This run uses the ASAP7 PDK with modified .lib files. The gates' delay, capacitance and power values were changed, so the results differ from those of the original ASAP7. The other PDK files (.lef, .gds, wire RC) are unchanged.

$ cat src/rtl/fp_mul_arbiter_if.sv
// fp_mul_arbiter_if: requester handshake, result return and multiplier
// operand/result signals shared between fp_mul_arbiter and its neighbours.
// The arbiter connects through the slave modport; the requesters and the
// multiplier wrapper sit on the master side.
interface fp_mul_arbiter_if #(
    parameter int DATA_WIDTH = 32,
    parameter int NUM_REQ    = 4
);
    logic [NUM_REQ-1:0]            req_valid;
    logic [NUM_REQ*DATA_WIDTH-1:0] req_a;
    logic [NUM_REQ*DATA_WIDTH-1:0] req_b;
    logic [NUM_REQ-1:0]            req_ready;
    logic                          arb_hold;
    logic                          mul_ena;
    logic [DATA_WIDTH-1:0]         mul_a;
    logic [DATA_WIDTH-1:0]         mul_b;
    logic [DATA_WIDTH-1:0]         mul_result;
    logic [NUM_REQ-1:0]            res_valid;
    logic [DATA_WIDTH-1:0]         res_data;
    logic                          busy;

    modport master (
        output req_valid, req_a, req_b, arb_hold, mul_result,
        input  req_ready, mul_ena, mul_a, mul_b, res_valid, res_data, busy
    );

    modport slave (
        input  req_valid, req_a, req_b, arb_hold, mul_result,
        output req_ready, mul_ena, mul_a, mul_b, res_valid, res_data, busy
    );
endinterface

$ cat src/rtl/fp_mul_arbiter.sv
// fp_mul_arbiter: shares one registered FP multiplier among NUM_REQ
// requesters. One operand pair is granted per cycle (round-robin by default),
// a tag pipeline MUL_LATENCY deep remembers who issued each operation, and
// the product is returned to that requester with a one-hot strobe.
// Build option: define FP_MUL_ARB_FIXED_PRIO_EN for fixed priority (lowest
// asserted index wins, no rotating pointer).
module fp_mul_arbiter #(
    parameter int DATA_WIDTH  = 32,
    parameter int NUM_REQ     = 4,
    parameter int MUL_LATENCY = 4
) (
    input  logic            clk,
    input  logic            rst_n,
    fp_mul_arbiter_if.slave bus
);

    localparam int PTR_W = (NUM_REQ > 1) ? $clog2(NUM_REQ) : 1;
    localparam int CNT_W = $clog2(MUL_LATENCY + 1);

    typedef enum logic [1:0] {
        IDLE   = 2'd0,
        ACTIVE = 2'd1,
        DRAIN  = 2'd2
    } state_t;

    state_t                  state;
    logic                    ena;

    logic [NUM_REQ-1:0]      grant;
    logic [PTR_W-1:0]        grant_idx;
    logic [PTR_W-1:0]        cand;
    logic                    found;
    logic                    issue;
    logic                    retire;

    logic [DATA_WIDTH-1:0]   sel_a;
    logic [DATA_WIDTH-1:0]   sel_b;
    logic [DATA_WIDTH-1:0]   op_a_p0;
    logic [DATA_WIDTH-1:0]   op_b_p0;

    logic                    vld_p [MUL_LATENCY];
    logic [PTR_W-1:0]        idx_p [MUL_LATENCY];

    logic [CNT_W-1:0]        inflight;
    logic [CNT_W-1:0]        inflight_next;

    logic [NUM_REQ-1:0]      res_vld;
    logic [DATA_WIDTH-1:0]   res_dat;

    function automatic logic [NUM_REQ-1:0] onehot(input logic [PTR_W-1:0] idx);
        return {{(NUM_REQ-1){1'b0}}, 1'b1} << idx;
    endfunction

`ifdef FP_MUL_ARB_FIXED_PRIO_EN
    // Fixed priority: the lowest asserted index wins unless grants are held.
    always_comb begin
        grant     = '0;
        grant_idx = '0;
        found     = 1'b0;
        cand      = '0;
        for (int k = 0; k < NUM_REQ; k++) begin
            cand = PTR_W'(k);
            if (!found && !bus.arb_hold && bus.req_valid[cand]) begin
                found     = 1'b1;
                grant_idx = cand;
            end
        end
        if (found) begin
            grant = onehot(grant_idx);
        end
    end
`else
    logic [PTR_W-1:0] rr_ptr;
    int               pos;

    // Round-robin: first asserted request at or after rr_ptr, wrapping upward.
    always_comb begin
        grant     = '0;
        grant_idx = '0;
        found     = 1'b0;
        cand      = '0;
        pos       = 0;
        for (int k = 0; k < NUM_REQ; k++) begin
            pos = int'(rr_ptr) + k;
            if (pos >= NUM_REQ) begin
                pos = pos - NUM_REQ;
            end
            cand = PTR_W'(pos);
            if (!found && !bus.arb_hold && bus.req_valid[cand]) begin
                found     = 1'b1;
                grant_idx = cand;
            end
        end
        if (found) begin
            grant = onehot(grant_idx);
        end
    end

    // Pointer moves just past the requester that was served.
    always_ff @(posedge clk or negedge rst_n) begin
        if (!rst_n) begin
            rr_ptr <= '0;
        end else if (issue) begin
            rr_ptr <= (int'(grant_idx) == NUM_REQ - 1) ? '0 : grant_idx + PTR_W'(1);
        end
    end
`endif

    assign issue  = |(grant & bus.req_valid);
    assign retire = vld_p[MUL_LATENCY-1];

    // Operand mux for the granted requester, built with constant slice bases.
    always_comb begin
        sel_a = '0;
        sel_b = '0;
        for (int k = 0; k < NUM_REQ; k++) begin
            if (grant_idx == PTR_W'(k)) begin
                sel_a = bus.req_a[k*DATA_WIDTH +: DATA_WIDTH];
                sel_b = bus.req_b[k*DATA_WIDTH +: DATA_WIDTH];
            end
        end
    end

    // ---- issue stage: operand registers feeding the multiplier ----
    // Operands load on issue and hold otherwise, so the wrapper's input
    // register can sample them on any enabled edge.
    always_ff @(posedge clk or negedge rst_n) begin
        if (!rst_n) begin
            op_a_p0 <= '0;
            op_b_p0 <= '0;
        end else if (issue) begin
            op_a_p0 <= sel_a;
            op_b_p0 <= sel_b;
        end
    end

    // ---- tag pipeline: one stage per edge of multiplier latency ----
    // Tag valid bits; these must clear on reset so no stale result retires.
    always_ff @(posedge clk or negedge rst_n) begin
        if (!rst_n) begin
            for (int k = 0; k < MUL_LATENCY; k++) begin
                vld_p[k] <= 1'b0;
            end
        end else begin
            vld_p[0] <= issue;
            for (int k = 1; k < MUL_LATENCY; k++) begin
                vld_p[k] <= vld_p[k-1];
            end
        end
    end

    // Tag requester index; only meaningful where the matching valid bit is set.
    always_ff @(posedge clk) begin
        idx_p[0] <= grant_idx;
        for (int k = 1; k < MUL_LATENCY; k++) begin
            idx_p[k] <= idx_p[k-1];
        end
    end

    // Next occupancy: issue and retire on the same edge cancel out.
    always_comb begin
        inflight_next = inflight;
        if (issue && !retire) begin
            inflight_next = inflight + CNT_W'(1);
        end else if (!issue && retire) begin
            inflight_next = inflight - CNT_W'(1);
        end
    end

    // Occupancy counter, bounded by the tag pipeline depth.
    always_ff @(posedge clk or negedge rst_n) begin
        if (!rst_n) begin
            inflight <= '0;
        end else begin
            inflight <= inflight_next;
        end
    end

    // ---- retire stage: return the product to its requester ----
    // One-cycle one-hot strobe; data holds between results.
    always_ff @(posedge clk or negedge rst_n) begin
        if (!rst_n) begin
            res_vld <= '0;
            res_dat <= '0;
        end else if (retire) begin
            res_vld <= onehot(idx_p[MUL_LATENCY-1]);
            res_dat <= bus.mul_result;
        end else begin
            res_vld <= '0;
        end
    end

    // Sequencer FSM; the enable follows the next state so the wrapper keeps
    // clocking until the last in-flight operation has retired.
    always_ff @(posedge clk or negedge rst_n) begin
        if (!rst_n) begin
            state <= IDLE;
            ena   <= 1'b0;
        end else begin
            case (state)
                IDLE: begin
                    if (issue) begin
                        state <= ACTIVE;
                        ena   <= 1'b1;
                    end else begin
                        ena   <= 1'b0;
                    end
                end
                ACTIVE, DRAIN: begin
                    if (issue) begin
                        state <= ACTIVE;
                        ena   <= 1'b1;
                    end else if (inflight_next != '0) begin
                        state <= DRAIN;
                        ena   <= 1'b1;
                    end else begin
                        state <= IDLE;
                        ena   <= 1'b0;
                    end
                end
                default: begin
                    state <= IDLE;
                    ena   <= 1'b0;
                end
            endcase
        end
    end

    assign bus.req_ready = grant;
    assign bus.mul_ena   = ena;
    assign bus.mul_a     = op_a_p0;
    assign bus.mul_b     = op_b_p0;
    assign bus.res_valid = res_vld;
    assign bus.res_data  = res_dat;
    assign bus.busy      = (state != IDLE);

endmodule

$ cat src/flat_wrapper.sv
// flat-port wrapper written by rule: the top's interface ports become plain ports
module fp_mul_arbiter_flat 
#(
    parameter int DATA_WIDTH  = 32,
    parameter int NUM_REQ     = 4,
    parameter int MUL_LATENCY = 4
)
  (clk, rst_n, bus_req_valid, bus_req_a, bus_req_b, bus_arb_hold, bus_mul_result, bus_req_ready, bus_mul_ena, bus_mul_a, bus_mul_b, bus_res_valid, bus_res_data, bus_busy);
  fp_mul_arbiter_if #(.DATA_WIDTH(DATA_WIDTH), .NUM_REQ(NUM_REQ)) bus_i ();
  input  logic clk;
  input  logic rst_n;
  input wire logic [$bits(bus_i.req_valid)-1:0] bus_req_valid;
  input wire logic [$bits(bus_i.req_a)-1:0] bus_req_a;
  input wire logic [$bits(bus_i.req_b)-1:0] bus_req_b;
  input wire logic [$bits(bus_i.arb_hold)-1:0] bus_arb_hold;
  input wire logic [$bits(bus_i.mul_result)-1:0] bus_mul_result;
  output wire logic [$bits(bus_i.req_ready)-1:0] bus_req_ready;
  output wire logic [$bits(bus_i.mul_ena)-1:0] bus_mul_ena;
  output wire logic [$bits(bus_i.mul_a)-1:0] bus_mul_a;
  output wire logic [$bits(bus_i.mul_b)-1:0] bus_mul_b;
  output wire logic [$bits(bus_i.res_valid)-1:0] bus_res_valid;
  output wire logic [$bits(bus_i.res_data)-1:0] bus_res_data;
  output wire logic [$bits(bus_i.busy)-1:0] bus_busy;
  assign bus_i.req_valid = bus_req_valid;
  assign bus_i.req_a = bus_req_a;
  assign bus_i.req_b = bus_req_b;
  assign bus_i.arb_hold = bus_arb_hold;
  assign bus_i.mul_result = bus_mul_result;
  assign bus_req_ready = bus_i.req_ready;
  assign bus_mul_ena = bus_i.mul_ena;
  assign bus_mul_a = bus_i.mul_a;
  assign bus_mul_b = bus_i.mul_b;
  assign bus_res_valid = bus_i.res_valid;
  assign bus_res_data = bus_i.res_data;
  assign bus_busy = bus_i.busy;
  fp_mul_arbiter #(.DATA_WIDTH(DATA_WIDTH), .NUM_REQ(NUM_REQ), .MUL_LATENCY(MUL_LATENCY)) u_core (.clk(clk), .rst_n(rst_n), .bus(bus_i));
endmodule
$ cat config.mk
export PLATFORM = asap7
export DESIGN_NAME = fp_mul_arbiter_flat
export DESIGN_NICKNAME = d
export VERILOG_FILES = /design/src/rtl/fp_mul_arbiter_if.sv /design/src/rtl/fp_mul_arbiter.sv /design/src/flat_wrapper.sv
export SDC_FILE = /design/constraint.sdc
export NUM_CORES = 1
export LEC_CHECK = 0
export BUFFER_PORTS_ARGS = -buffer_cell BUFx2_ASAP7_75t_R
export CAP_MARGIN = 20
export CORE_ASPECT_RATIO = 0.5
export CORE_MARGIN = 1
export CORE_UTILIZATION = 55
export CORNER = TC
export CTS_BUF_LIST = BUFx4_ASAP7_75t_R
export CTS_CLUSTER_SIZE = 14
export DETAILED_ROUTE_END_ITERATION = 16
export GPL_TIMING_DRIVEN = 1
export PLACE_DENSITY = 0.93
export SLEW_MARGIN = 40
export SYNTH_ARGS = -nofsm -noshare
export SYNTH_HDL_FRONTEND = slang
export SYNTH_SLANG_ARGS = --single-unit
export TC_NLDM_LIB_FILES = /design/modified/asap7sc7p5t_AO_RVT_TT_nldm_211120.lib /design/modified/asap7sc7p5t_INVBUF_RVT_TT_nldm_220122.lib /design/modified/asap7sc7p5t_OA_RVT_TT_nldm_211120.lib /design/modified/asap7sc7p5t_SIMPLE_RVT_TT_nldm_211120.lib /design/modified/asap7sc7p5t_SEQ_RVT_TT_nldm_220123.lib
$ cat constraint.sdc
# times in ps, capacitances in fF
create_clock -name clk -period 1230 [get_ports clk]
set_clock_uncertainty 5 [all_clocks]
set_input_delay 246 -clock clk [delete_from_list [all_inputs] [get_ports clk]]
set_output_delay 246 -clock clk [all_outputs]
set_load 0.5 [all_outputs]
$ cat asap7_excerpts/config.mk
# Excerpt of asap7/config.mk
# The design's config.mk overrides what is set with ?=.
export DONT_USE_CELLS          = *x1p*_ASAP7* *xp*_ASAP7*
export DONT_USE_CELLS          += SDF* ICG*
export IO_PLACER_H             ?= M4
export IO_PLACER_V             ?= M5
export MIN_ROUTING_LAYER       ?= M2
export MIN_CLK_ROUTING_LAYER   ?= M4
export MAX_ROUTING_LAYER       ?= M7
$ cat asap7_excerpts/tech.lef
# Excerpt of asap7/lef/asap7_tech_1x_201209.lef
LAYER M2
  TYPE ROUTING ;
  DIRECTION HORIZONTAL ;
  WIDTH 0.018 ;
  PITCH 0.045 0.036 ;
END M2
LAYER M3
  TYPE ROUTING ;
  DIRECTION VERTICAL ;
  PITCH 0.036 ;
  WIDTH 0.018 ;
END M3
LAYER M4
  TYPE ROUTING ;
  DIRECTION HORIZONTAL ;
  PITCH 0.048 ;
  WIDTH 0.024 ;
END M4
LAYER M5
  TYPE ROUTING ;
  DIRECTION VERTICAL ;
  PITCH 0.048 ;
  WIDTH 0.024 ;
END M5
LAYER M6
  TYPE ROUTING ;
  DIRECTION HORIZONTAL ;
  PITCH 0.064 ;
  WIDTH 0.032 ;
END M6
LAYER M7
  TYPE ROUTING ;
  DIRECTION VERTICAL ;
  PITCH 0.064 ;
  WIDTH 0.032 ;
  TYPE ROUTING ;
  DIRECTION VERTICAL ;
END M7
# Excerpt of asap7/lef/asap7sc7p5t_28_R_1x_220121a.lef
SITE asap7sc7p5t
  CLASS CORE ;
  SIZE 0.054 BY 0.270 ;
END asap7sc7p5t
$ cat asap7_excerpts/setRC.tcl
# Excerpt of asap7/setRC.tcl
# Resistance in kohm and capacitance in fF, per um of wire. Final timing uses extracted values instead.
set_layer_rc -layer M2 -resistance 4.62311E-02 -capacitance 1.84542E-01
set_layer_rc -layer M3 -resistance 3.63251E-02 -capacitance 1.53955E-01
set_layer_rc -layer M4 -resistance 2.03083E-02 -capacitance 1.89434E-01
set_layer_rc -layer M5 -resistance 1.93005E-02 -capacitance 1.71593E-01
set_layer_rc -layer M6 -resistance 1.18619E-02 -capacitance 1.76146E-01
set_layer_rc -layer M7 -resistance 1.25311E-02 -capacitance 1.47030E-01
set_wire_rc -signal -resistance 3.23151E-02 -capacitance 1.73323E-01
set_wire_rc -clock -resistance 5.13971E-02 -capacitance 1.44549E-01
$ cat asap7_excerpts/modified/cells.lib
/* modified .lib: these are not the original PDK's values */
/* An excerpt, not the whole library; the values are the modified ones that the flow read. Cells:
   for some kinds of gate, the type with the most total area after synthesis of the first run. Some
   cells of the worst setup path after synthesis of the first run are included. Some of that path's
   arcs have their delay table, with only the index points near the path's slews and loads. Of an
   arc's conditions, only those that set its delay on the path are kept. The other tables are
   samples, cut to their first index points. All files have the units and conditions of the first.
   Everything else is left out. */
/* /design/modified/asap7sc7p5t_AO_RVT_TT_nldm_211120.lib (modified) */
library (asap7sc7p5t_AO_RVT_TT_nldm_211120) {
  delay_model : table_lookup;
  capacitive_load_unit (1,ff);
  leakage_power_unit : "1pW";
  time_unit : "1ps";
  voltage_unit : "1V";
  input_threshold_pct_fall : 50;
  input_threshold_pct_rise : 50;
  nom_voltage : 0.7;
  output_threshold_pct_fall : 50;
  output_threshold_pct_rise : 50;
  slew_lower_threshold_pct_fall : 10;
  slew_lower_threshold_pct_rise : 10;
  slew_upper_threshold_pct_fall : 90;
  slew_upper_threshold_pct_rise : 90;
  lu_table_template (delay_template_7x7_x1) {
    variable_1 : input_net_transition;
    variable_2 : total_output_net_capacitance;
  }
  power_lut_template (power_template_7x7_x1) {
    variable_1 : input_transition_time;
    variable_2 : total_output_net_capacitance;
  }
  cell (AO211x2_ASAP7_75t_R) {
    area : 0.23328;
    leakage_power () {
      value : 399.939;
    }
    pin (Y) {
      direction : output;
      function : "(A1 * A2) + (B) + (C)";
      timing () {
        related_pin : "B";
        timing_sense : positive_unate;
        timing_type : combinational;
        when : "(A1 * !A2 * !C)";
        cell_rise (delay_template_7x7_x1) {
          index_1 ("10, 20, 40");
          index_2 ("2.88, 5.76");
          values ( \
            "37.1944, 45.5591", \
            "41.6795, 50.0399", \
            "50.1378, 58.544" \
          );
        }
      }
      internal_power () {
        related_pin : "C";
        when : "(!A1 * !A2 * !B)";
        rise_power (power_template_7x7_x1) {
          index_1 ("5, 10, 20");
          index_2 ("1.44, 2.88, 5.76");
          values ( \
            "0.109637, 0.11545, 0.121734", \
            "0.104274, 0.109925, 0.116133", \
            "0.0970944, 0.10099, 0.106574" \
          );
        }
      }
    }
    pin (A1) {
      direction : input;
      capacitance : 1.07654;
    }
    pin (A2) {
      direction : input;
      capacitance : 1.01434;
    }
    pin (B) {
      direction : input;
      capacitance : 0.975959;
    }
    pin (C) {
      direction : input;
      capacitance : 1.02324;
    }
  }
}
/* /design/modified/asap7sc7p5t_INVBUF_RVT_TT_nldm_220122.lib (modified) */
library (asap7sc7p5t_INVBUF_RVT_TT_nldm_211120) {
  lu_table_template (delay_template_7x7_x1) {
    variable_1 : input_net_transition;
    variable_2 : total_output_net_capacitance;
  }
  cell (BUFx12f_ASAP7_75t_R) {
    area : 0.26244;
    pin (Y) {
      direction : output;
      function : "A";
      timing () {
        related_pin : "A";
        timing_sense : positive_unate;
        timing_type : combinational;
        cell_fall (delay_template_7x7_x1) {
          index_1 ("10, 20, 40");
          index_2 ("5.76, 11.52");
          values ( \
            "16.128, 18.2346", \
            "19.244, 21.3428", \
            "24.554, 26.7222" \
          );
        }
      }
    }
    pin (A) {
      direction : input;
      capacitance : 2.85831;
    }
  }
  cell (BUFx2_ASAP7_75t_R) {
    area : 0.0729;
    leakage_power () {
      value : 182.811;
    }
    pin (Y) {
      direction : output;
      function : "A";
    }
    pin (A) {
      direction : input;
      capacitance : 0.65182;
    }
  }
  cell (INVx1_ASAP7_75t_R) {
    area : 0.04374;
    leakage_power () {
      value : 80.3193;
    }
    pin (Y) {
      direction : output;
      function : "!A";
    }
    pin (A) {
      direction : input;
      capacitance : 0.626127;
    }
  }
  cell (INVx2_ASAP7_75t_R) {
    area : 0.05832;
    pin (Y) {
      direction : output;
      function : "!A";
      timing () {
        related_pin : "A";
        timing_sense : negative_unate;
        timing_type : combinational;
        cell_fall (delay_template_7x7_x1) {
          index_1 ("20, 40, 80");
          index_2 ("1.44, 2.88, 5.76");
          values ( \
            "13.2412, 17.9088, 24.9872", \
            "17.3877, 23.8391, 33.4395", \
            "22.6864, 31.6104, 45.0439" \
          );
        }
      }
    }
    pin (A) {
      direction : input;
      capacitance : 1.20474;
    }
  }
}
/* /design/modified/asap7sc7p5t_OA_RVT_TT_nldm_211120.lib (modified) */
library (asap7sc7p5t_OA_RVT_TT_nldm_211120) {
  lu_table_template (delay_template_7x7_x1) {
    variable_1 : input_net_transition;
    variable_2 : total_output_net_capacitance;
  }
  cell (OA211x2_ASAP7_75t_R) {
    area : 0.11664;
    leakage_power () {
      value : 388.193;
    }
    pin (Y) {
      direction : output;
      function : "(A1 * B * C) + (A2 * B * C)";
    }
    pin (A1) {
      direction : input;
      capacitance : 0.551544;
    }
    pin (A2) {
      direction : input;
      capacitance : 0.584106;
    }
    pin (B) {
      direction : input;
      capacitance : 0.445008;
    }
    pin (C) {
      direction : input;
      capacitance : 0.457033;
    }
  }
  cell (OA31x2_ASAP7_75t_R) {
    area : 0.2187;
    pin (Y) {
      direction : output;
      function : "(A1 * B1) + (A2 * B1) + (A3 * B1)";
      timing () {
        related_pin : "A1";
        timing_sense : positive_unate;
        timing_type : combinational;
        cell_rise (delay_template_7x7_x1) {
          index_1 ("20, 40");
          index_2 ("1.44, 2.88");
          values ( \
            "34.7881, 39.1203", \
            "41.8435, 46.1575" \
          );
        }
      }
    }
    pin (A1) {
      direction : input;
      capacitance : 0.996384;
    }
    pin (A2) {
      direction : input;
      capacitance : 1.00154;
    }
    pin (A3) {
      direction : input;
      capacitance : 1.20191;
    }
    pin (B1) {
      direction : input;
      capacitance : 0.567034;
    }
  }
}
/* /design/modified/asap7sc7p5t_SIMPLE_RVT_TT_nldm_211120.lib (modified) */
library (asap7sc7p5t_SIMPLE_RVT_TT_nldm_211120) {
  lu_table_template (delay_template_7x7_x1) {
    variable_1 : input_net_transition;
    variable_2 : total_output_net_capacitance;
  }
  power_lut_template (power_template_7x7_x1) {
    variable_1 : input_transition_time;
    variable_2 : total_output_net_capacitance;
  }
  cell (AND2x2_ASAP7_75t_R) {
    area : 0.08748;
    pin (Y) {
      direction : output;
      function : "(A * B)";
      timing () {
        related_pin : "A";
        timing_sense : positive_unate;
        timing_type : combinational;
        cell_fall (delay_template_7x7_x1) {
          index_1 ("5, 10");
          index_2 ("1.44, 2.88, 5.76");
          values ( \
            "30.5876, 35.3796, 43.5161", \
            "33.2393, 38.1792, 46.1987" \
          );
        }
      }
    }
    pin (A) {
      direction : input;
      capacitance : 0.546158;
    }
    pin (B) {
      direction : input;
      capacitance : 0.594744;
    }
  }
  cell (AND3x1_ASAP7_75t_R) {
    area : 0.08748;
    leakage_power () {
      value : 188.421;
    }
    pin (Y) {
      direction : output;
      function : "(A * B * C)";
      internal_power () {
        related_pin : "C";
        rise_power (power_template_7x7_x1) {
          index_1 ("5, 10, 20");
          index_2 ("0.72, 1.44");
          values ( \
            "0.0624974, 0.0652236", \
            "0.0604422, 0.0630435", \
            "0.0574124, 0.0597725" \
          );
        }
      }
    }
    pin (A) {
      direction : input;
      capacitance : 0.666423;
    }
    pin (B) {
      direction : input;
      capacitance : 0.624907;
    }
    pin (C) {
      direction : input;
      capacitance : 0.624088;
    }
  }
  cell (NAND2x1_ASAP7_75t_R) {
    area : 0.08748;
    leakage_power () {
      value : 156.013;
    }
    pin (Y) {
      direction : output;
      function : "(!A) + (!B)";
      timing () {
        related_pin : "A";
        timing_sense : negative_unate;
        timing_type : combinational;
        cell_rise (delay_template_7x7_x1) {
          index_1 ("5, 10");
          index_2 ("0.72, 1.44, 2.88");
          values ( \
            "15.2543, 19.6117, 28.1105", \
            "17.776, 22.2764, 30.7468" \
          );
        }
      }
    }
    pin (A) {
      direction : input;
      capacitance : 0.940674;
    }
    pin (B) {
      direction : input;
      capacitance : 0.940814;
    }
  }
  cell (NOR2x1_ASAP7_75t_R) {
    area : 0.08748;
    leakage_power () {
      value : 137.866;
    }
    pin (Y) {
      direction : output;
      function : "(!A * !B)";
      timing () {
        related_pin : "A";
        timing_sense : negative_unate;
        timing_type : combinational;
        cell_rise (delay_template_7x7_x1) {
          index_1 ("5, 10");
          index_2 ("0.72, 1.44, 2.88");
          values ( \
            "12.06, 15.7057, 22.8878", \
            "14.0138, 17.6883, 24.9077" \
          );
        }
      }
    }
    pin (A) {
      direction : input;
      capacitance : 1.28174;
    }
    pin (B) {
      direction : input;
      capacitance : 1.30199;
    }
  }
  cell (OR4x1_ASAP7_75t_R) {
    area : 0.10206;
    leakage_power () {
      value : 200.749;
    }
    pin (Y) {
      direction : output;
      function : "(A) + (B) + (C) + (D)";
      timing () {
        related_pin : "A";
        timing_sense : positive_unate;
        timing_type : combinational;
        cell_rise (delay_template_7x7_x1) {
          index_1 ("5, 10, 20");
          index_2 ("0.72, 1.44");
          values ( \
            "15.7909, 19.3778", \
            "17.7739, 21.3438", \
            "21.1844, 24.7564" \
          );
        }
      }
    }
    pin (A) {
      direction : input;
      capacitance : 0.661754;
    }
    pin (B) {
      direction : input;
      capacitance : 0.612559;
    }
    pin (C) {
      direction : input;
      capacitance : 0.608032;
    }
    pin (D) {
      direction : input;
      capacitance : 0.629628;
    }
  }
  cell (TIEHIx1_ASAP7_75t_R) {
    area : 0.04374;
    leakage_power () {
      value : 1.56953;
    }
    pin (H) {
      direction : output;
      function : "1";
    }
  }
  cell (XNOR2x2_ASAP7_75t_R) {
    area : 0.16038;
    leakage_power () {
      value : 397.382;
    }
    pin (Y) {
      direction : output;
      function : "(A * B) + (!A * !B)";
      timing () {
        related_pin : "A";
        timing_sense : positive_unate;
        timing_type : combinational;
        when : "B";
        cell_rise (delay_template_7x7_x1) {
          index_1 ("5, 10, 20");
          index_2 ("1.44, 2.88, 5.76");
          values ( \
            "30.1645, 35.2553, 43.9976", \
            "31.755, 36.845, 45.5891", \
            "34.8517, 39.9249, 48.6365" \
          );
        }
      }
    }
    pin (A) {
      direction : input;
      capacitance : 1.20609;
    }
    pin (B) {
      direction : input;
      capacitance : 1.16603;
    }
  }
}
/* /design/modified/asap7sc7p5t_SEQ_RVT_TT_nldm_220123.lib (modified) */
library (asap7sc7p5t_SEQ_RVT_TT_nldm_220123) {
  lu_table_template (delay_template_7x7) {
    variable_1 : input_net_transition;
    variable_2 : total_output_net_capacitance;
  }
  power_lut_template (passive_power_template_7x1) {
    variable_1 : input_transition_time;
  }
  cell (DFFASRHQNx1_ASAP7_75t_R) {
    area : 0.37908;
    leakage_power () {
      value : 756.014;
    }
    pin (QN) {
      direction : output;
      function : "IQN";
      timing () {
        related_pin : "CLK";
        timing_sense : non_unate;
        timing_type : rising_edge;
        cell_rise (delay_template_7x7) {
          index_1 ("5, 10, 20");
          index_2 ("0.72, 1.44");
          values ( \
            "85.6476, 94.3092", \
            "88.5279, 97.1867", \
            "94.1314, 102.819" \
          );
        }
      }
    }
    pin (CLK) {
      direction : input;
      capacitance : 0.587882;
      internal_power () {
        when : "(!D * !RESETN * !SETN * !QN)";
        rise_power (passive_power_template_7x1) {
          index_1 ("5, 10, 20");
          values ( \
            "0.229632, 0.227133, 0.222936" \
          );
        }
      }
    }
    pin (D) {
      direction : input;
      capacitance : 0.713332;
    }
    pin (RESETN) {
      direction : input;
      capacitance : 0.939533;
    }
    pin (SETN) {
      direction : input;
      capacitance : 1.3709;
    }
    ff (IQN,IQNN) {
      clear : "!SETN";
      clocked_on : "CLK";
      next_state : "!D";
      preset : "!RESETN";
    }
  }
}
(results with the modified .lib)
# Yosys cells after proc, flatten, opt, wreduce, memory -nomap -nowiden
# Memory sizes are Yosys's and may differ from the RTL's.
# Cells that the tools add are included.
# op_classes
add_sub_neg	10
n_lt_le_gt_ge	8
n_eq_ne	7
shifts	2
muxes	41
n_bitwise	1
n_reduce_logical	21
# op_table
op	count
32-bit 2-to-1 mux	8
2-bit 2-to-1 mux	12
2-bit by 3-bit less-than comparator with 1-bit output, second input constant	4
1-bit 2-to-1 mux	11
3-bit >= comparator, second input constant	3
1-bit logical AND	9
1-bit binary-select mux with 2-bit select	4
4-bit 2-to-1 mux	2
1-bit by 2-bit left shift with 4-bit output, first input constant	2
2-bit by 1-bit subtractor with 2-bit output, second input constant	4
2-bit by 2-bit adder with 3-bit output, second input constant	2
2-bit by 1-bit == test with 1-bit output, second input constant	3
2-bit == test, second input constant	3
1-bit logical NOT	6
3-bit 2-to-1 mux	2
4-bit bitwise AND	1
2-bit logical NOT	2
2-bit case mux with 2 select lines	1
4-bit OR reduction	1
2-bit by 1-bit adder with 3-bit output, second input constant	1
3-bit by 1-bit adder with 3-bit output, second input constant	1
2-bit by 3-bit >= comparator with 1-bit output, second input constant	1
3-bit nonzero test	1
3-bit by 1-bit subtractor with 3-bit output, second input constant	1
5 further kinds	5
# word_totals
regBits	112
ramBits	8
inputBits	295
out_inout_bits	106
n_memories	1
# mem_list
name	depth	word_bits	rd	rd_clocked_by_memory_dff	write_ports	line	source
u_core.idx_p	4	2	4	0	4	fp_mul_arbiter.sv:42	logic [PTR_W-1:0] idx_p [MUL_LATENCY];

# Logic depth before layout (Yosys ltp)
# Gate-level depths: netlist of the first run.
# depth
word_depth	30
mapped_depth	11
mapped_depth_nobuf	8

# Least setup slack after synthesis of the first run
# No wires, ideal clock.
# synth_path
path_kind	input to output
from	input bus_req_valid[2]
to	output bus_req_ready[3]
arrival_time_ps	579.8
t_required_ps	979.0
setup_slack_ps	399.2
path_stages	9
cell_sequence	AND2x2 AO211x2 AND3x4 OA31x2 AND4x2 INVx2 BUFx6f BUFx12f AND2x2
# synth_between
elab_chain_len	18
elab_cells_between_ends	28
cone_classes	shift (1); mux (17); reduce/logical (10)
# synth_rtl
element	line	source
from (decl)	flat_wrapper.sv:12	input wire logic [$bits(bus_i.req_valid)-1:0] bus_req_valid;
1-bit binary-select mux with 2-bit select	fp_mul_arbiter.sv:89	if (!found && !bus.arb_hold && bus.req_valid[cand]) begin
1-bit 2-to-1 mux (implied by the code)	fp_mul_arbiter.sv:89	
1-bit logical AND	fp_mul_arbiter.sv:89	
1-bit 2-to-1 mux	fp_mul_arbiter.sv:89	
1-bit logical NOT	fp_mul_arbiter.sv:89	
1-bit logical AND (2 in a row)	fp_mul_arbiter.sv:89	
1-bit 2-to-1 mux	fp_mul_arbiter.sv:89	
1-bit logical NOT	fp_mul_arbiter.sv:89	
1-bit logical AND (2 in a row)	fp_mul_arbiter.sv:89	
1-bit 2-to-1 mux	fp_mul_arbiter.sv:89	
1-bit logical NOT	fp_mul_arbiter.sv:89	
1-bit logical AND (2 in a row)	fp_mul_arbiter.sv:89	
2-bit 2-to-1 mux (*)	fp_mul_arbiter.sv:89	
via u_core.grant_idx[1]	fp_mul_arbiter.sv:30	logic [PTR_W-1:0] grant_idx;
1-bit by 2-bit left shift with 4-bit output (*)	fp_mul_arbiter.sv:51	return {{(NUM_REQ-1){1'b0}}, 1'b1} << idx;
4-bit 2-to-1 mux (*)	fp_mul_arbiter.sv:94	if (found) begin
to (decl)	flat_wrapper.sv:17	output wire logic [$bits(bus_i.req_ready)-1:0] bus_req_ready;
# Mark *: on every way through the listed nets, which the timed path passes. The rest lies on a longest branch. The select of a mux whose other input is x is not followed.

# Final worst setup path of the first run
# layout_path
from	register u_core.rr_ptr[0]
to	output bus_req_ready[1]
# layout_between
elab_chain_len	20
elab_cells_between_ends	43
cone_classes	add/sub (7); order compare (4); shift (1); mux (21); reduce/logical (10)
# layout_rtl
element	line	source
from (decl)	fp_mul_arbiter.sv:73	logic [PTR_W-1:0] rr_ptr;
from (signal assigned)	fp_mul_arbiter.sv:104	rr_ptr <= (int'(grant_idx) == NUM_REQ - 1) ? '0 : grant_idx + PTR_W'(1);
2-bit by 3-bit >= comparator with 1-bit output or 2-bit by 1-bit subtractor with 2-bit output (tied branches)	fp_mul_arbiter.sv:85, fp_mul_arbiter.sv:86	
2-bit 2-to-1 mux	fp_mul_arbiter.sv:85	if (pos >= NUM_REQ) begin
1-bit binary-select mux with 2-bit select	fp_mul_arbiter.sv:89	
1-bit 2-to-1 mux (implied by the code)	fp_mul_arbiter.sv:89	
1-bit logical AND	fp_mul_arbiter.sv:89	
1-bit 2-to-1 mux	fp_mul_arbiter.sv:89	
1-bit logical NOT	fp_mul_arbiter.sv:89	
1-bit logical AND (2 in a row)	fp_mul_arbiter.sv:89	
1-bit 2-to-1 mux	fp_mul_arbiter.sv:89	
1-bit logical NOT	fp_mul_arbiter.sv:89	
1-bit logical AND (2 in a row)	fp_mul_arbiter.sv:89	
1-bit 2-to-1 mux	fp_mul_arbiter.sv:89	
1-bit logical NOT	fp_mul_arbiter.sv:89	
1-bit logical AND (2 in a row)	fp_mul_arbiter.sv:89	
2-bit 2-to-1 mux	fp_mul_arbiter.sv:89	
1-bit by 2-bit left shift with 4-bit output	fp_mul_arbiter.sv:51	
4-bit 2-to-1 mux (*)	fp_mul_arbiter.sv:94	
# Every way passes the cells marked *; elsewhere a longest branch is shown, timed or not. The select of a mux whose other input is x is not followed.

# Cells and area after synthesis of the first run, for the excerpt's cell types
# synth_cells_by_type
lib_cell	count	total_area_um2
DFFASRHQNx1	112	42.457
AND3x1	261	22.832
AND2x2	232	20.295
AO211x2	67	15.630
BUFx2	145	10.570
OA211x2	66	7.698
OR4x1	66	6.736
INVx1	117	5.118
NAND2x1	10	0.875
XNOR2x2	3	0.481
NOR2x1	4	0.350
BUFx12f	1	0.262
OA31x2	1	0.219
INVx2	3	0.175
TIEHIx1	1	0.044
other types (21)	350	44.148
all cells	1439	177.891

# Slew, load and delay along the worst setup path after synthesis of the first run
# No wires, ideal clock.
# synth_launch
path_kind	input to output
input_arrival_ps	246.0
# synth_arcs
lib_cell	pins	edges	input_transition_ps	fanout	load_fF	cell_delay_ps
AND2x2	A to Y	rise to rise	0.0	3	2.98	34.0
AO211x2	B to Y	rise to rise	30.3	4	4.21	49.9
AND3x4	C to Y	rise to rise	32.9	3	2.23	49.6
OA31x2	A1 to Y	rise to rise	20.4	1	0.64	32.5
AND4x2	D to Y	rise to rise	11.8	5	3.93	68.2
INVx2	A to Y	rise to fall	42.8	3	2.89	24.4
BUFx6f	A to Y	fall to fall	26.9	10	11.21	26.0
BUFx12f	A to Y	fall to fall	15.8	10	9.41	19.3
AND2x2	A to Y	fall to fall	9.7	1	0.50	29.9
# synth_capture
arrival_time_ps	579.8
t_required_ps	979.0
setup_slack_ps	399.2

(results with the modified .lib)
==> impl_table.tex, run 1 <==
\begin{tabular}{lr}
\hline
Metric & Value \\
\hline
\multicolumn{2}{l}{\textbf{Placement}} \\
\quad Post-placement worst setup slack & 239 ps \\
\quad Routability congestion estimate & 0.574 \\
\quad PortBufs & 400 \\
\quad Detail Placement HPWL & 3460 um \\
\multicolumn{2}{l}{\textbf{Routing}} \\
\quad Number of optimization iterations in the first detailed-route pass & 4 \\
\quad Total number of vias & 15941 \\
\quad Detail Route Antenna Nets & 0 \\
\quad Final routed wire length divided by cell count & 2.52 um \\
\quad Post-detailed-routing wire length & 4980 um \\
\quad Number of design rule violations left after detail routing & 0 \\
\quad Via density & 8.05 \\
\quad Iter 0 DRT Violations & 521 \\
\multicolumn{2}{l}{\textbf{Clocking}} \\
\quad CTS H-tree depth & 4 \\
\quad Clock Tree Root & BUFx4\_ASAP7\_75t\_R \\
\quad CTS Buf Count & 17 \\
\quad CTS tree & built \\
\quad Postcts setup bufs & 0 \\
\quad TritonCTS sink count & 120 \\
\quad Longest Clk Path Bufs & 2 \\
\quad Gates resized, CTS repair & 0 \\
\quad Later-pin clock latency in the skew report & 77 ps \\
\quad Clock transition at the registers of the reported paths & 28 ps \\
\quad Post-CTS Hold Buffers & 0 \\
\multicolumn{2}{l}{\textbf{Setup path}} \\
\quad Worst reg2reg path startpoint & u\_core.rr\_ptr[0]\$\_DFFE\_PN0P\_ \\
\quad Highest-delay cell along the critical path & DFFASRHQNx1\_ASAP7\_75t\_R \\
\quad Critical path start-end classification & flip-flop to output pin \\
\quad Number of buffer and inverter stages on the critical path & 5 \\
\quad Slowest stage delay, CP & 119 ps \\
\quad Cells along the critical path & BUFx3, INVx6, AO211x2, AO211x2, AO31x2, BUFx3, NAND2x1, BUFx3, AND2x2, BUFx2 \\
\quad Critical Path Sink Type & output pin \\
\quad Maximum fanout encountered on the critical timing path & 72 \\
\quad CP Data Arrival Time & 769 ps \\
\quad Most frequent cell on the critical path & BUFx3\_ASAP7\_75t\_R \\
\quad Setup crit start kind & flip-flop \\
\quad Crit-path leading delay family & buffers and inverters \\
\quad Launch point of the critical path & u\_core.rr\_ptr[0]\$\_DFFE\_PN0P\_ \\
\quad Crit path required time & 979 ps \\
\multicolumn{2}{l}{\textbf{Job}} \\
\quad Max-cap violation count & 0 \\
\multicolumn{2}{l}{\textbf{Power and ir drop}} \\
\quad Total Power & 0.869 mW \\
\quad Power density over the cells & 4010 mW/mm\^{}2 \\
\quad Maximum vdd drop & 1.82 mV \\
\quad Reported leakage power & 324 nW \\
\multicolumn{2}{l}{\textbf{Status}} \\
\quad Status & finished, final reports clean \\
\multicolumn{2}{l}{\textbf{Die}} \\
\quad Height of the chip & 14.7 um \\
\quad Die ar. & 404 um\^{}2 \\
\quad Floorplan die width & 27.4 um \\
\quad Core Rows & 46 \\
\quad Area inside the core boundary & 315 um\^{}2 \\
\quad Top-Level Pins & 401 \\
\quad Initial Util & 56.4\% \\
\multicolumn{2}{l}{\textbf{Synth}} \\
\quad Post-synthesis instance area & 178 um\^{}2 \\
\quad Share of synthesized flip-flops with an asynchronous set or reset & 93.3\% \\
\quad Number of distinct standard cells referenced by the synthesized netlist & 36 \\
\quad Avg Synthesized Cell Area & 0.124 um\^{}2 \\
\quad FF+latch count, synth & 120 \\
\quad Synthesized netlist cell count & 1439 \\
\quad Dominant register cell in the synthesized netlist & DFFASRHQNx1\_ASAP7\_75t\_R \\
\quad Share of the yosys chip area belonging to registers & 25.2\% \\
\quad Synth warn & 1 \\
\multicolumn{2}{l}{\textbf{Cells and area}} \\
\quad Most frequent cells in the layout & BUFx2\_ASAP7\_75t\_R, AND3x1\_ASAP7\_75t\_R, AND2x2\_ASAP7\_75t\_R \\
\quad Synthesis-to-finish area growth & 21.7\% \\
\quad Area of the multi-input gates & 116 um\^{}2 \\
\quad Filler cells & 1499 \\
\quad Final net count & 2147 \\
\quad Fraction of layout instances using a drive strength above 1 & 53.0\% \\
\quad \# diodes & 0 \\
\quad Most common cell after layout, fill and taps aside & BUFx2\_ASAP7\_75t\_R \\
\quad Sequential Area & 44.8 um\^{}2 \\
\multicolumn{2}{l}{\textbf{Timing}} \\
\quad Fmax & 0.980 GHz \\
\quad Number of slew-limit violations in the final report & 0 \\
\quad Setup repair after global routing missed its margin & no \\
\quad Min Tclk post-route & 1020 ps \\
\quad Slew Limit Headroom & 36.7\% \\
\quad Worst-Margin Slew & 203 ps \\
\quad Final hold violation count & 0 \\
\quad Setup TNS & 0 ps \\
\quad Setup slack after layout & 210 ps \\
\quad Final setup violating endpoints & 0 \\
\quad Final worst path period share & 82.9\% \\
\multicolumn{2}{l}{\textbf{Global route}} \\
\quad GRT Util Overall & 14.4\% \\
\quad Wire length of the first global-routing pass & 7420 um \\
\quad Pin count of the biggest net entering global routing & 130 \\
\quad Global-route congestion overflow total & 0 \\
\quad Via count of the first global-routing pass & 14451 \\
\multicolumn{2}{l}{\textbf{Min path}} \\
\quad Hold path startpoint & u\_core.idx\_p[1][1]\$\_DFF\_P\_ \\
\quad Hold crit path type & flip-flop to flip-flop \\
\hline
\end{tabular}
[cells in the mapped netlist, types with 2 or more instances]
library cell,instances,area share [%]
AND2x2_ASAP7_75t_R,232,11
AND3x1_ASAP7_75t_R,261,13
AND4x1_ASAP7_75t_R,3,0.17
AO211x2_ASAP7_75t_R,67,8.8
AO21x1_ASAP7_75t_R,166,8.2
AO22x1_ASAP7_75t_R,3,0.22
AO31x2_ASAP7_75t_R,66,8.7
AOI21x1_ASAP7_75t_R,4,0.26
AOI22x1_ASAP7_75t_R,3,0.25
BUFx2_ASAP7_75t_R,145,5.9
BUFx3_ASAP7_75t_R,5,0.25
BUFx6f_ASAP7_75t_R,4,0.33
DFFASRHQNx1_ASAP7_75t_R,112,24
DFFHQNx1_ASAP7_75t_R,8,1.3
INVx1_ASAP7_75t_R,117,2.9
INVx2_ASAP7_75t_R,3,0.098
NAND2x1_ASAP7_75t_R,10,0.49
NAND3x1_ASAP7_75t_R,2,0.18
NOR2x1_ASAP7_75t_R,4,0.20
OA211x2_ASAP7_75t_R,66,4.3
OA21x2_ASAP7_75t_R,67,3.8
OR2x2_ASAP7_75t_R,3,0.15
OR3x1_ASAP7_75t_R,7,0.34
OR4x1_ASAP7_75t_R,66,3.8
XNOR2x2_ASAP7_75t_R,3,0.27
XOR2x2_ASAP7_75t_R,2,0.18
[registers in the layout (all words and copies together), names as in the netlist, 2 cells and up]
| register | cells |
|---|---|
| u_core.vld_p | 3 |
| u_core.bus.mul_a | 32 |
| u_core.bus.res_data | 32 |
| u_core.state | 2 |
| u_core.rr_ptr | 2 |
| u_core.idx_p | 8 |
| u_core.inflight | 3 |
| u_core.bus.res_valid | 4 |
| u_core.bus.mul_b | 32 |
[cell type report]
cell class | count | share of cell area [%]
Multi-Input combinational cell | 1042 | 53.5
Sequential cell | 120 | 20.7
Timing Repair Buffer | 439 | 17.3
Inverter | 120 | 2.53
Tie cell | 112 | 2.26
Tap cell | 116 | 1.56
Clock inverter | 15 | 1.39
Clock buffer | 17 | 0.802
[power breakdown]
part	leakage (nW)	internal, mW	switching, mW
registers	55.5	0.144	0.0179
clock network	6.74	0.0260	0.0698
logic	262	0.249	0.362
total	324	0.419	0.450
[cells by family (layout without fill, tap and decap cells)]
family                    count (synthesis)  after routing  synth area share, %
and+or+nand+nor                         592            592                 29.9
AOI/OAI and AO/OA                       445            445                 34.8
buffers and inverters                   276            591                 9.70
DFF                                     120            120                 25.2
xor gates and xnor gates                  5              5                0.451
other                                     1            112               0.0246
[path summary, 6_finish.rpt]
check	end	slack, ps	cells after the start
max	bus_req_ready[1]	210	10
min	u_core.idx_p[2][1]$_DFF_P_	63	1
max reg2reg	u_core.bus.mul_a[28]$_DFFE_PN0P_	439	10
min reg2reg	u_core.idx_p[2][1]$_DFF_P_	63	1
max in group asynchronous	u_core.state[1]$_DFFE_PN0P_	966	3
min in group asynchronous	u_core.bus.mul_b[0]$_DFFE_PN0P_	132	1
[metal layers]
layer  vias up  GRT usage, %  routed length (um)
M2        8069          29.3                1400
M1        5830             -                   -
M5           0          8.85                 540
M7           -             0                   0
M4         422          3.68                 678
M6           0             0                   0
M3        1620          28.9                2370
[stage by stage]
stage               instances  instance area [um^2]  util, %  hold slack, ps
floorplan                1550                   183        -            69.3
global placement         1931                   206     65.3            69.5
detailed placement       1935                   207     65.6            69.8
CTS                      1967                   212     67.1            63.4
global route             1981                   216     68.7            65.6
finish                   1981                   216     68.7            62.7
Note: power is estimated with default switching activity, not from simulation.
==> inputs of run 2 (changes only) <==
clock period = 1005 ps   (was 1230 ps; I/O delays follow)
(results with the modified .lib)
==> run 2 against run 1 <==
  * Global-route usage rose by 0.23 points
  * Clock power rose by 17%
  * Sequential cell count did not move
  * Critical path depth fell by 1
  * Sequential power rose by 23%
  * Combinational power rose by 24%
  * Wire length rose by 3.0%
  * First-iteration DRC count rose by 4.2%
  * Setup slack got worse by 150 ps
  * Via count rose by 0.94%
  * Sequential share of layout area fell by 0.13 points
  * Utilization rose by 0.45 points
  * Largest power group unchanged
  * Highest routed layer is now M7
==> impl_table.tex, run 2 (synthesis gave the netlist of run 1 again) <==
\begin{tabular}{lr}
\hline
Metric & Value \\
\hline
\multicolumn{2}{l}{\textbf{Timing}} \\
\quad Worst-Margin Slew & 186 ps (was 203 ps) \\
\quad Min Tclk post-route & 946 ps \\
\quad Fmax & 1.06 GHz \\
\quad Worst hold slack & 64.4 ps (was 62.7 ps) \\
\quad Setup slack after layout & 59.2 ps (was 210 ps) \\
\quad Final worst path period share & 94.1\% \\
\quad Slew Limit Headroom & 41.9\% (was 36.7\%) \\
\quad Final setup violating endpoints & 0 (unchanged) \\
\quad Setup repair after global routing missed its margin & no (unchanged) \\
\quad Final hold violation count & 0 (unchanged) \\
\quad Number of slew-limit violations in the final report & 0 (unchanged) \\
\quad Setup TNS & 0 ps (unchanged) \\
\multicolumn{2}{l}{\textbf{Placement}} \\
\quad Routability congestion estimate & 0.581 (was 0.574) \\
\quad Post-placement worst setup slack & 162 ps (was 239 ps) \\
\quad Detail Placement HPWL & 3480 um (was 3460 um) \\
\quad PortBufs & 400 (unchanged) \\
\multicolumn{2}{l}{\textbf{Setup path}} \\
\quad Endpoint of the lowest-slack register-to-register path & u\_core.bus.mul\_a[2]\$\_DFFE\_PN0P\_ (was u\_core.bus.mul\_a[28]\$\_DFFE\_PN0P\_) \\
\quad Setup crit start kind & flip-flop (unchanged) \\
\quad CP Data Arrival Time & 740 ps (was 769 ps) \\
\quad Crit path required time & 799 ps (was 979 ps) \\
\quad Maximum fanout encountered on the critical timing path & 82 (was 72) \\
\quad Critical Path Sink Type & output pin (unchanged) \\
\quad Critical path start-end classification & flip-flop to output pin (unchanged) \\
\quad Slack of the worst reg-to-reg path & 173 ps (was 439 ps) \\
\quad Cell count of the worst reg-to-reg path & 12 (was 10) \\
\quad Worst reg2reg path startpoint & u\_core.rr\_ptr[0]\$\_DFFE\_PN0P\_ (unchanged) \\
\multicolumn{2}{l}{\textbf{Die}} \\
\quad Core Rows & 46 (unchanged) \\
\quad Die ar. & 404 um\^{}2 (unchanged) \\
\quad Top-Level Pins & 401 (unchanged) \\
\quad Initial Util & 56.4\% (unchanged) \\
\quad Floorplan die width & 27.4 um (unchanged) \\
\quad Height of the chip & 14.7 um (unchanged) \\
\quad Area inside the core boundary & 315 um\^{}2 (unchanged) \\
\multicolumn{2}{l}{\textbf{Power and ir drop}} \\
\quad Power density over the cells & 4920 mW/mm\^{}2 (was 4010 mW/mm\^{}2) \\
\quad Maximum vdd drop & 2.03 mV (was 1.82 mV) \\
\quad Total Power & 1.07 mW (was 0.869 mW) \\
\quad Reported leakage power & 329 nW (was 324 nW) \\
\multicolumn{2}{l}{\textbf{Routing}} \\
\quad Number of optimization iterations in the first detailed-route pass & 6 (was 4) \\
\quad Number of design rule violations left after detail routing & 0 (unchanged) \\
\quad Iter 0 DRT Violations & 543 (was 521) \\
\quad Detail Route Antenna Nets & 0 (unchanged) \\
\quad Final routed wire length divided by cell count & 2.59 um (was 2.52 um) \\
\quad Post-detailed-routing wire length & 5130 um (was 4980 um) \\
\quad Via density & 8.11 (was 8.05) \\
\quad Total number of vias & 16091 (was 15941) \\
\multicolumn{2}{l}{\textbf{Global route}} \\
\quad Pin count of the biggest net entering global routing & 139 (was 130) \\
\quad Wire length of the first global-routing pass & 7580 um (was 7420 um) \\
\quad Via count of the first global-routing pass & 14753 (was 14451) \\
\quad GRT Util Overall & 14.6\% (was 14.4\%) \\
\quad Global-route congestion overflow total & 0 (unchanged) \\
\multicolumn{2}{l}{\textbf{Clocking}} \\
\quad Later-pin clock latency in the skew report & 74 ps (was 77 ps) \\
\quad Post-CTS Hold Buffers & 0 (unchanged) \\
\quad Longest Clk Path Bufs & 2 (unchanged) \\
\quad CTS Buf Count & 17 (unchanged) \\
\quad Gates resized, CTS repair & 0 (unchanged) \\
\quad Clock transition at the registers of the reported paths & 26 ps (was 28 ps) \\
\quad Postcts setup bufs & 0 (unchanged) \\
\quad CTS tree & built (unchanged) \\
\quad TritonCTS sink count & 120 (unchanged) \\
\quad Clock Tree Root & BUFx4\_ASAP7\_75t\_R (unchanged) \\
\quad CTS H-tree depth & 4 (unchanged) \\
\multicolumn{2}{l}{\textbf{Min path}} \\
\quad Cell count of the worst hold path & 1 (unchanged) \\
\quad Hold crit path type & flip-flop to flip-flop (unchanged) \\
\quad Hold path startpoint & u\_core.idx\_p[0][0]\$\_DFF\_P\_ (was u\_core.idx\_p[1][1]\$\_DFF\_P\_) \\
\quad Hold worst-path end & u\_core.idx\_p[1][0]\$\_DFF\_P\_ (was u\_core.idx\_p[2][1]\$\_DFF\_P\_) \\
\multicolumn{2}{l}{\textbf{Cells and area}} \\
\quad \# diodes & 0 (unchanged) \\
\quad Final net count & 2151 (was 2147) \\
\quad Synthesis-to-finish area growth & 22.5\% (was 21.7\%) \\
\quad Most frequent cells in the layout & BUFx2\_ASAP7\_75t\_R, AND3x1\_ASAP7\_75t\_R, AND2x2\_ASAP7\_75t\_R (unchanged) \\
\quad Fraction of layout instances using a drive strength above 1 & 53.1\% (was 53.0\%) \\
\quad Most common cell after layout, fill and taps aside & BUFx2\_ASAP7\_75t\_R (unchanged) \\
\multicolumn{2}{l}{\textbf{Status}} \\
\quad Status & finished, final reports clean (unchanged) \\
\multicolumn{2}{l}{\textbf{Job}} \\
\quad Max-cap violation count & 0 (unchanged) \\
\hline
\end{tabular}
run 2: changes by cell type in the layout (fill, tap and decap cells not counted):
cell / delta
BUFx16f_ASAP7_75t_R: +7
BUFx12f_ASAP7_75t_R: -2
BUFx3_ASAP7_75t_R: -2
CKINVDCx10_ASAP7_75t_R: -2
BUFx24_ASAP7_75t_R: +1
CKINVDCx5p33_ASAP7_75t_R: +1
CKINVDCx8_ASAP7_75t_R: -1
INVx1_ASAP7_75t_R: +1
INVx3_ASAP7_75t_R: +1
INVx4_ASAP7_75t_R: +1
INVx5_ASAP7_75t_R: -1
INVx6_ASAP7_75t_R: -1
INVx8_ASAP7_75t_R: +1
run 2: final cells by class:
class                   count  area [um^2]
flip-flops and latches    120         44.8
inverters                 120         5.45
tie cells                 112         4.90
repair buffers            443         39.4
fillers                  1500         97.3
well taps                 116         3.38
multi-input cells        1042          116
clock buffers              17         1.74
clock inverters            15         2.45
run 2: worst max path at each step:
| stage | slack (ps) | to | startpoint |
|---|---|---|---|
| CTS | 75 | bus_req_ready[3] | u_core.rr_ptr[0]$_DFFE_PN0P_ |
| global placement | 166 | bus_req_ready[3] | u_core.rr_ptr[0]$_DFFE_PN0P_ |
| finish | 59 | bus_req_ready[1] | u_core.rr_ptr[0]$_DFFE_PN0P_ |
| detailed placement | 162 | bus_req_ready[3] | u_core.rr_ptr[0]$_DFFE_PN0P_ |
| global route | 44 | bus_req_ready[1] | u_core.rr_ptr[0]$_DFFE_PN0P_ |
| floorplan | 264 | bus_req_ready[3] | bus_req_valid[2] |
run 2: power by group:
part | internal, mW | leakage, nW | total [mW] | switching [mW]
Clock | 0.0303 | 6.05 | 0.112 | 0.0816
Combinational | 0.314 | 268 | 0.761 | 0.447
Sequential | 0.176 | 55.5 | 0.199 | 0.0229
run 2: metrics by stage:
step	instances	util, %	cell area, um^2
after global routing	1985	69.1	218
after CTS	1964	66.8	211
after detailed placement	1932	65.5	206
final	1985	69.1	218
after floorplan	1550	-	183
after global placement	1930	65.3	206
run 2: routing by layer:
| layer | track usage [%] | routed length [um] | vias up |
|---|---|---|---|
| M1 | - | - | 5838 |
| M2 | 29.2 | 1440 | 8276 |
| M3 | 29.9 | 2500 | 1585 |
| M4 | 3.58 | 653 | 386 |
| M5 | 9.09 | 539 | 4 |
| M6 | 0 | 0 | 2 |
| M7 | 0 | 5 | - |
run 2: worst max-delay path: stages, from the launching register on:
cell	delay, ps
DFFASRHQNx1_ASAP7_75t_R	140
BUFx10_ASAP7_75t_R	48
BUFx24_ASAP7_75t_R	35
AND2x2_ASAP7_75t_R	61
AO21x1_ASAP7_75t_R	45
OR3x1_ASAP7_75t_R	44
AO31x2_ASAP7_75t_R	75
NAND2x1_ASAP7_75t_R	109
AND2x2_ASAP7_75t_R	64
BUFx2_ASAP7_75t_R	19
